<file path="src/rtl/car_down_counter.sv">
// Loadable down counter that saturates at zero; used for travel and door timing.
module car_down_counter #(
  parameter int W = 4
) (
  input  logic         clk,
  input  logic         rst,
  input  logic         load,
  input  logic [W-1:0] load_val,
  input  logic         dec_en,
  output logic [W-1:0] count,
  output logic         zero
);

  logic [W-1:0] count_q;
  logic [W-1:0] count_d;

  always_comb begin
    count_d = count_q;
    if (load) begin
      count_d = load_val;
    end else if (dec_en && (count_q != '0)) begin
      count_d = count_q - 1'b1;
    end
  end

  always_ff @(posedge clk) begin
    if (!rst) begin
      count_q <= '0;
    end else begin
      count_q <= count_d;
    end
  end

  assign count = count_q;
  assign zero  = (count_q == '0);

endmodule

</file>
<file path="config.mk">
export PLATFORM = asap7
export DESIGN_NAME = car_down_counter
export DESIGN_NICKNAME = d
export VERILOG_FILES = /design/src/rtl/car_down_counter.sv
export SDC_FILE = /design/constraint.sdc
export NUM_CORES = 1
export LEC_CHECK = 0
export ABC_AREA = 1
export CAP_MARGIN = 15
export CORE_AREA = 1 1 5.1 5.3
export CORNER = TC
export CTS_CLUSTER_DIAMETER = 20
export DETAILED_ROUTE_END_ITERATION = 7
export DIE_AREA = 0 0 6.1 6.3
export DONT_BUFFER_PORTS = 1
export HOLD_SLACK_MARGIN = 3.0
export MAX_ROUTING_LAYER = M5
export SETUP_SLACK_MARGIN = 20.0
export SLEW_MARGIN = 20
export SYNTH_ARGS = -nofsm -noshare
export SYNTH_HDL_FRONTEND = slang
export SYNTH_SLANG_ARGS = --single-unit
</file>
<file path="constraint.sdc">
# times in ps, capacitances in fF
create_clock -name clk -period 410 [get_ports clk]
set_input_delay 82 -clock clk [delete_from_list [all_inputs] [get_ports clk]]
set_output_delay 82 -clock clk [all_outputs]
set_load 5 [all_outputs]
</file>
### Word level (Yosys, flattened, before mapping)

Cells that the tools add are included.

| cells by class | value |
|---|---|
| add/subtract/negate cells | 1 |
| multiplexer cells | 2 |
| reduce and logical (&&, ||, !) cells | 4 |

Operator list:

| kind | number |
|---|---|
| two-way mux 4 bit | 2 |
| zero test 4 bit | 1 |
| nonzero test 4 bit | 1 |
| subtractor 4 x 1 -> 4 bit, second input constant | 1 |
| nonzero test 2 bit | 1 |
| logical AND 1 bit | 1 |

| word-level totals | value |
|---|---|
| bits in registers | 4 |
| bits of input ports | 8 |
| output and inout port bits | 5 |
| logic and storage cells | 8 |

### Logic depth before layout (Yosys ltp)

Gate-level depths: netlist of run 1.

| depth | value |
|---|---|
| depth in word-level cells | 4 |
| depth in mapped cells | 6 |
| depth with buffers taken out | 5 |

### Least setup slack after synthesis of run 1

No wires, ideal clock.

| timing | value |
|---|---|
| path kind | register to output |
| from | reg count_q[1] (netlist: count[1]) |
| to | out zero |
| arrival | 121.9 ps |
| required time | 328.0 ps |
| slack | 206.1 ps |
| stages on the path, launching flop included | 3 |
| path buffers | 0 |
| cells stage by stage | DFFHQNx1 NAND2x2 NOR2x1 |

| between the ends | value |
|---|---|
| word-level cells in the longest chain between the ends | 1 |

RTL lines:

| element | RTL line | text |
|---|---|---|
| start: declaration | 14 | `logic [W-1:0] count_q;` |
| start signal: assignment | 30 | `count_q <= count_d;` |
| zero test 4 bit | 35 | `assign zero = (count_q == '0);` |
| end: declaration | 11 | `output logic zero` |

Every way passes these cells.

### Worst setup path after layout of run 1

| timing | value |
|---|---|
| from | reg count_q[0] (netlist: count[0]) |
| to | out zero |

The elaborated chain is that of the path after synthesis.

==> summary.txt, run 1 <==
Job
  – Max cap viols: 0

Detailed routing
  – Vias per std cell: 4.18
  – M2 wire length: 23 microns
  – Drt total wl: 75 microns
  – First-pass iteration count of the detailed router: 2
  – Initial DRC Count: 3
  – DRC Markers: 0
  – DR WL M3: 26 microns
  – ANT nets after route: 0
  – WL M4: 10 microns
  – Vias after detailed routing: 284
  – Routed len/inst: 1.10 microns

Setup path
  – Worst setup SP type: flop
  – Critical Path End Type: output pin
  – Crit Path Max Fanout: 5
  – Worst EP required: 328 ps
  – Worst Reg-to-Reg Cells: 5
  – Setup CP Type: reg -> out
  – Worst path arrival time: 167 ps

Power
  – Maximum vdd drop: 0.00120 V
  – Overall power: 40.4 uW
  – P per Cell Area: 7590 nW/um^2
  – Leakage: 0.00321 uW

Die
  – Die Span X: 6.10 microns
  – Die ar.: 38.4 sq um
  – # IOs: 13
  – Starting Density: 26.7%
  – Row count: 15
  – Die H: 6.30 microns
  – Core Area: 16.4 sq um

Synth
  – Syn_area_per_cell: 0.122 sq um
  – Syn nets: 44
  – Largest area contributor in the netlist: DFFHQNx1
  – Top cell type's share of synthesized area: 26.7%
  – Synth area leaders: DFFHQNx1, OAI21x1, OA21x2
  – Syn Inst Count: 36
  – Seq cells post-synth: 4
  – Synth warnings: 1
  – Post-Syn Area: 4.37 sq um
  – Post-synthesis sequential area ratio: 26.7%
  – Synth unique cells: 12

Cells and area
  – Max reg flops: 4
  – Most frequent cells in the layout: INVx1, OAI21x1, NOR2x1, OA21x2, DFFHQNx1
  – Final instance area: 5.32 sq um
  – Area grow syn2layout: 21.7%
  – Layout net count: 48
  – Commonest non-fill, non-tap cell in the layout: INVx1
  – Share of layout cells above drive strength 1: 28.9%
  – Antenna fix cells: 0

CTS
  – Post_cts resized: 0
  – Post-CTS Setup Bufs: 0
  – CTS tree: built
  – Number of CTS-inserted buffers: 3
  – Clk buf depth: 2
  – Clock H-tree levels: 1
  – Sink Count: 4
  – Worst skew pair latency: 34 ps
  – Root Driver: BUFx2
  – Clock slew at reported path FFs: 10 ps
  – # hold bufs at CTS: 0

Global route
  – Largest net degree at the start of global routing: 8
  – First-pass GRT wire length: 124 microns
  – Total GRT Usage: 3.73%
  – Number of global-route vias before repair: 307
  – Global route total overflow: 0

Timing
  – Hold slack: 46.8 ps
  – Max-slew headroom: 78.8%
  – Min Tclk post-route: 249 ps
  – Unrepaired setup endpoints after global routing: no
  – Hold Vio Cnt, Final: 0
  – # setup viols final: 0
  – Setup TNS Final: 0 ps
  – Period utilization: 60.7%
  – Fmax: 4.02 GHz
  – Slew @ Worst Pin: 68.0 ps
  – Layout Skew: 1.20 ps
  – Final max-slew violation count: 0

Run status
  – Outcome: complete, no violations

Placed design
  – Final HPWL DP: 65.7 microns
  – IO buf count: 0
  – Routability Congestion: 0.477
  – Placed inst area: 5.10 sq um

Min path
  – Hold Crit Class: in -> reg
  – Hold path cells: 2
[final cells by class]
class                   instances  area [sq um]
fillers                        95          11.1
inverters                       7         0.321
clock buffers                   3         0.219
well taps                      30         0.875
flip-flops and latches          4          1.17
multi-input cells              24          2.74
[layer usage]
| layer | global-route usage [%] | part of all wire (%) |
|---|---|---|
| M7 | - | 0 |
| M2 | 4.70 | 31 |
| M5 | 4.90 | 19 |
| M6 | - | 0 |
| M4 | 1.49 | 13 |
| M3 | 3.66 | 35 |
[logic make-up (layout without fill, tap and decap cells)]
logic type,Yosys count,after routing,share of synthesized area (%)
compound gates,12,12,30.7
simple gates,10,10,24.7
buf+inv,8,10,10.7
flops,4,4,26.7
xor+xnor,2,2,7.33
[worst paths after layout]
kind         startpoint       end  slack (ps)
max            count[0]      zero         161
max reg2reg    count[0]  count[2]         216
min reg2reg    count[3]  count[2]          97
min                 rst  count[0]          47
[power by group]
part	internal [uW]	total [uW]	switching, uW
clock	7.35	11.8	4.46
sequential	13.1	15.3	2.16
combinational	4.98	13.3	8.34
[worst max-delay path, cell delays in order, from the launching register on]
cell,delay [ps]
DFFHQNx1,74
NAND2x2,27
NOR2x1,31
[cells in the mapped netlist]
master    instances
NAND2x2           1
DFFHQNx1          4
INVx1             6
NAND2x1           3
INVx2             1
NOR2x1            4
XOR2x2            2
NAND3x1           2
OAI21x1           5
BUFx6f            1
OA21x2            4
AOI21x1           3
[stage by stage]
stage | std cells | setup WS, ps | utilization, %
2_1_floorplan | 36 | 206 | -
3_3_place_gp | 65 | 200 | 31.1
3_5_place_dp | 65 | 198 | 31.1
4_1_cts | 68 | 160 | 32.4
5_1_grt | 68 | 155 | 32.4
6_report | 68 | 161 | 32.4
(Power assumes the default switching activity.)
==> inputs of run 2 (changes only) <==
Clock period 410 ps to 220 ps, I/O delays scaled along.
==> run 2 against run 1 <==
Effect of this change:
- die area unchanged
- highest routed layer unchanged
- routed wire length up 5.3%
- via count increased by 13%
- final cell count is 12% higher
- largest cell class unchanged
==> summary.txt, run 2 (synthesis results as in run 1) <==
CTS
  – # hold bufs at CTS: 0 (unchanged)
  – Clock H-tree levels: 1 (unchanged)
  – CTS tree: built
  – Number of CTS-inserted buffers: 3 (unchanged)
  – Worst skew pair latency: 34 ps (about the same)
  – Clock slew at reported path FFs: 9 ps (about the same)
  – Clk buf depth: 2 (unchanged)
  – Root Driver: BUFx2
  – Sink Count: 4 (unchanged)

Power
  – P per Cell Area: 13,500 nW/um^2 (+78%)
  – Leakage: 0.00430 uW (+34%)
  – Logic gate share of total power: 42.1% (+9.1 points)
  – P_sw: 29.6 uW (+98%)
  – Reg power frac: 31.6% (-6.2 points)
  – Clk pwr share: 26.3% (-2.9 points)
  – Maximum vdd drop: 0.00213 V (+78%)
  – Switch share: 35.9% (-1.1 points)
  – Internal power component: 52.8 uW (+110%)

Timing
  – Hold Vio Cnt, Final: 0 (unchanged)
  – Period utilization: 88.6%
  – Slew @ Worst Pin: 61.4 ps (-6.55 ps)
  – Fmax: 5.13 GHz
  – Min Tclk post-route: 195 ps
  – Layout Skew: 1.03 ps (-0.168 ps)
  – Max-slew headroom: 80.8% (+2.0 points)
  – Unrepaired setup endpoints after global routing: yes
  – # setup viols final: 0 (unchanged)
  – Final max-slew violation count: 0 (unchanged)
  – Setup TNS Final: 0 ps (unchanged)

Die
  – Starting Density: 26.7% (unchanged)
  – Row count: 15 (unchanged)
  – # IOs: 13 (unchanged)
  – Die H: 6.30 microns (unchanged)
  – Die Span X: 6.10 microns (unchanged)
  – Core Area: 16.4 sq um (unchanged)
  – Die ar.: 38.4 sq um (unchanged)

Detailed routing
  – M2 wire length: 27 microns (+17%)
  – Drt total wl: 79 microns (+5.3%)
  – Max Used Layer: M5
  – Routed len/inst: 1.04 microns (-5.8%)
  – ANT nets after route: 0 (unchanged)
  – WL M4: 6 microns (-40%)
  – Vias after detailed routing: 322 (+13%)
  – Vias per std cell: 4.24 (+1.4%)
  – DRC Markers: 0 (unchanged)
  – First-pass iteration count of the detailed router: 1 (-1)
  – DR WL M3: 32 microns (+23%)
  – Initial DRC Count: 0 (-3)

Global route
  – First-pass GRT wire length: 129 microns (+4.0%)
  – Largest net degree at the start of global routing: 8 (unchanged)
  – Global route total overflow: 0 (unchanged)
  – Number of global-route vias before repair: 339 (+10%)
  – Total GRT Usage: 3.80% (+0.079 points)

Cells and area
  – Antenna fix cells: 0 (unchanged)
  – Max reg flops: 4 (unchanged)
  – Final instance area: 6.09 sq um (+15%)
  – Fill count: 98 (+3.2%)
  – Share of layout cells above drive strength 1: 45.7% (+17 points)
  – Area grow syn2layout: 39.3%
  – Layout net count: 56 (+17%)
  – Most frequent cells in the layout: BUFx3, INVx1, OAI21x1
  – Commonest non-fill, non-tap cell in the layout: BUFx3

Setup path
  – Worst path arrival time: 151 ps (-16 ps)
  – Worst setup SP type: flop
  – Crit Path Max Fanout: 4 (-1)
  – Worst EP required: 176 ps (-152 ps)
  – Critical Path End Type: output pin
  – Setup CP Type: reg -> out

Placed design
  – Final HPWL DP: 70.9 microns (+7.9%)
  – Routability Congestion: 0.482 (+1.0%)
  – Placed inst area: 5.45 sq um (+6.9%)
  – IO buf count: 0 (unchanged)

Run status
  – Outcome: complete, no violations

Job
  – Max cap viols: 0 (unchanged)

Min path
  – Hold Crit Class: in -> reg
## run 2: cell types whose count changed in the layout (fill, tap and decap cells not counted)
cell / change
INVx2: +1
NOR2x2: +1
INVx1: -1
NOR2x1: -1
BUFx3: +8
## run 2: final timing paths
kind         slack [ps]        to     start  cells past startpoint
max                  25  count[0]  count[0]                      3
min                   9  count[1]       rst                      2
max reg2reg          35  count[2]  count[0]                      6
min reg2reg         101  count[2]  count[3]                      4
## run 2: per-stage QoR
step / setup slack [ps] / hold slack, ps / power [uW] / util, % / cells
6_report: 25.0 / 9.10 / 82.4 / 37.2 / 76
5_1_grt: 19.1 / 8.35 / 85.6 / 37.2 / 76
4_1_cts: 20.6 / 8.92 / 80.0 / 35.2 / 73
3_5_place_dp: 43.7 / 45.9 / 57.3 / 33.2 / 69
3_3_place_gp: 44.4 / 45.7 / 57.1 / 33.2 / 69
2_1_floorplan: 35.9 / 44.5 / 53.6 / - / 36
## run 2: area by class of cell
class                   count  area, sq um  area share (%)
clock buffers               3        0.219            3.59
repair buffers              8        0.700            11.5
inverters                   7        0.335            5.50
flip-flops and latches      4         1.17            19.1
well taps                  30        0.875            14.4
multi-input cells          24         2.80            45.9
## run 2: critical path, stage by stage (launching register included)
cell	delay, ps
DFFHQNx1	52
BUFx3	26
INVx1	13
BUFx3	25
## run 2: what timing repair did
item                       CTS  global route
setup buffers                1             3
resized for setup            1             1
setup endpoints to repair    2             2
cloned                       0             0
## run 2: per-layer routing
metal,GRT usage (%),up-vias
M1,-,135
M2,5.03,157
M3,4.64,18
M4,0.803,12
M5,4.24,0
M6,-,0
M7,-,-
## run 2: power groups by stage
| stage | logic (uW) | clock network [uW] | registers, uW |
|---|---|---|---|
| 2_1_floorplan | 26.0 | 0 | 27.6 |
| 6_report | 34.7 | 21.7 | 26.0 |
| 3_5_place_dp | 30.6 | 0 | 26.8 |
| 5_1_grt | 36.2 | 23.3 | 26.2 |
| 4_1_cts | 31.9 | 22.1 | 26.0 |
| 3_3_place_gp | 30.4 | 0 | 26.7 |
==> inputs of run 3 (changes only) <==
Settings changed: PLACE_DENSITY set to 0.53.
==> run 3 against run 2 <==
Effect of this change:
- design area is 1.4% higher
- critical path depth stayed put
- final cell count is 1.3% higher
- utilization is 0.53 points higher
- die area stayed put
- critical endpoint unchanged
- maximum frequency is 0.31% lower
- worst hold slack worse by 1.2 ps
- sequential share of layout area hardly changed
- power is 2.5% higher
- combinational power is 2% higher
==> summary.txt, run 3 (synthesis results as in run 1) <==
Global route
  – Number of global-route vias before repair: 350 (+3.2%)
  – Global route total overflow: 0 (unchanged)
  – Largest net degree at the start of global routing: 8 (unchanged)
  – First-pass GRT wire length: 147 microns (+14%)
  – Total GRT Usage: 4.28% (+0.47 points)

CTS
  – Root Driver: BUFx2
  – Clk buf depth: 2 (unchanged)
  – CTS tree: built
  – Number of CTS-inserted buffers: 3 (unchanged)
  – Sink Count: 4 (unchanged)
  – Clock H-tree levels: 1 (unchanged)
  – # hold bufs at CTS: 0 (unchanged)
  – Worst skew pair latency: 35 ps (about the same)
  – Clock slew at reported path FFs: 11 ps (about the same)

Setup path
  – Worst setup SP type: flop
  – Worst path cell trace: BUFx3 -> INVx1 -> BUFx3
  – Largest stage delay, worst path: 52 ps (about the same)
  – Worst EP required: 176 ps (about the same)
  – Reg2reg end: count[2]
  – Most frequent CP cell: BUFx3
  – Critical Path End Type: output pin
  – Largest delay share family, worst path: buffers and inverters
  – Setup CP Type: reg -> out
  – Buf/Inv on CP: 3 (unchanged)
  – Worst path arrival time: 152 ps (about the same)
  – Crit Path Max Fanout: 4 (unchanged)
  – Reg-to-reg startpoint: count[1]
  – Setup slack, reg-to-reg: 35 ps (about the same)
  – CP max stage cell: DFFHQNx1
  – Worst Reg-to-Reg Cells: 5 (-1)

Timing
  – Slew @ Worst Pin: 64.2 ps (+2.81 ps)
  – Fin worst setup slack: 24.4 ps (-0.610 ps)
  – Max-slew headroom: 79.9% (-0.88 points)
  – Period utilization: 88.9% (+0.28 points)
  – Layout Skew: 1.44 ps (+0.414 ps)
  – # setup viols final: 0 (unchanged)
  – Final max-slew violation count: 0 (unchanged)
  – Hold slack: 7.94 ps (-1.16 ps)
  – Fmax: 5.11 GHz (-0.31%)
  – Unrepaired setup endpoints after global routing: no
  – Min Tclk post-route: 196 ps (+0.610 ps)
  – Setup TNS Final: 0 ps (unchanged)
  – Hold Vio Cnt, Final: 0 (unchanged)

Detailed routing
  – DRC Markers: 0 (unchanged)
  – Initial DRC Count: 0 (unchanged)
  – ANT nets after route: 0 (unchanged)
  – Routed len/inst: 1.12 microns (+7.4%)
  – Drt total wl: 86 microns (+8.9%)
  – First-pass iteration count of the detailed router: 1 (unchanged)
  – Vias after detailed routing: 346 (+7.5%)
  – Vias per std cell: 4.49 (+6.1%)

Power
  – P per Cell Area: 13,700 nW/um^2 (+1.1%)
  – Overall power: 84.5 uW (+2.5%)
  – Maximum vdd drop: 0.00261 V (+23%)
  – Leakage: 0.00445 uW (+3.5%)

Cells and area
  – Antenna fix cells: 0 (unchanged)
  – Final instance area: 6.18 sq um (+1.4%)
  – Share of layout cells above drive strength 1: 46.8% (+1.2 points)
  – Commonest non-fill, non-tap cell in the layout: BUFx3
  – Fill count: 99 (+1.0%)
  – Area grow syn2layout: 41.3%
  – Most frequent cells in the layout: BUFx3, INVx1, OAI21x1
  – Area occupied by multi-input gates: 2.80 sq um (unchanged)
  – Reg area: 1.18 sq um (+1.2%)
  – Layout net count: 57 (+1.8%)
  – Max reg flops: 4 (unchanged)

Die
  – # IOs: 13 (unchanged)
  – Row count: 15 (unchanged)
  – Die Span X: 6.10 microns (unchanged)
  – Die H: 6.30 microns (unchanged)
  – Starting Density: 26.7% (unchanged)
  – Die ar.: 38.4 sq um (unchanged)
  – Core Area: 16.4 sq um (unchanged)

Run status
  – Outcome: complete, no violations

Placed design
  – Placed inst area: 5.37 sq um (-1.6%)
  – IO buf count: 0 (unchanged)
  – Pre-CTS WS: 23.2 ps (-20.4 ps)
  – Routability Congestion: 0.468 (-2.9%)
  – Final HPWL DP: 67.4 microns (-4.9%)

Min path
  – Hold Crit Class: in -> reg
  – Hold Crit Start: rst
  – Worst Hold End: count[1]
  – Hold path cells: 2 (unchanged)

Job
  – Max cap viols: 0 (unchanged)
run 3: cell types whose count changed in the layout (fill, tap and decap cells not counted):
cell / change
INVx1: +1
INVx2: -1
DFFHQNx1: -1
BUFx3: +1
DFFHQNx2: +1
run 3: layout make-up:
cell class,count,area share [%]
inverter,7,5.19
multi-input combinational,24,45.3
clock buffer,3,3.54
sequential,4,19.1
timing repair buffer,9,12.7
tap,30,14.2
run 3: layer usage:
layer | track usage (%) | vias to the layer above | wire (microns)
M7 | - | - | 0
M6 | - | 0 | 0
M5 | 4.68 | 0 | 16
M4 | 0.688 | 14 | 5
M3 | 6.02 | 22 | 41
M2 | 4.91 | 174 | 23
M1 | - | 136 | -
run 3: through the flow:
step / instances / util, %
after floorplan: 36 / -
after global placement: 68 / 32.7
after detailed placement: 68 / 32.7
after CTS: 74 / 35.7
after global routing: 77 / 37.7
final: 77 / 37.7
run 3: worst max-delay path by stage:
stage / slack [ps] / to / start / depth (start not counted)
after floorplan: 36 / count[2] / count[1] / 5
after global placement: 24 / count[2] / count[1] / 5
after detailed placement: 23 / count[2] / count[1] / 5
after CTS: 21 / count[0] / count[0] / 3
after global routing: 19 / count[0] / count[0] / 3
final: 24 / count[0] / count[0] / 3
run 3: timing repair:
item / in CTS / in global routing
resized for setup: 1 / 1
setup endpoints to repair: 3 / 2
setup buffers: 3 / 3
run 3: power by group:
group	switching, uW	internal (uW)
sequential	1.95	24.6
clock	9.01	13.7
combinational	19.9	15.4
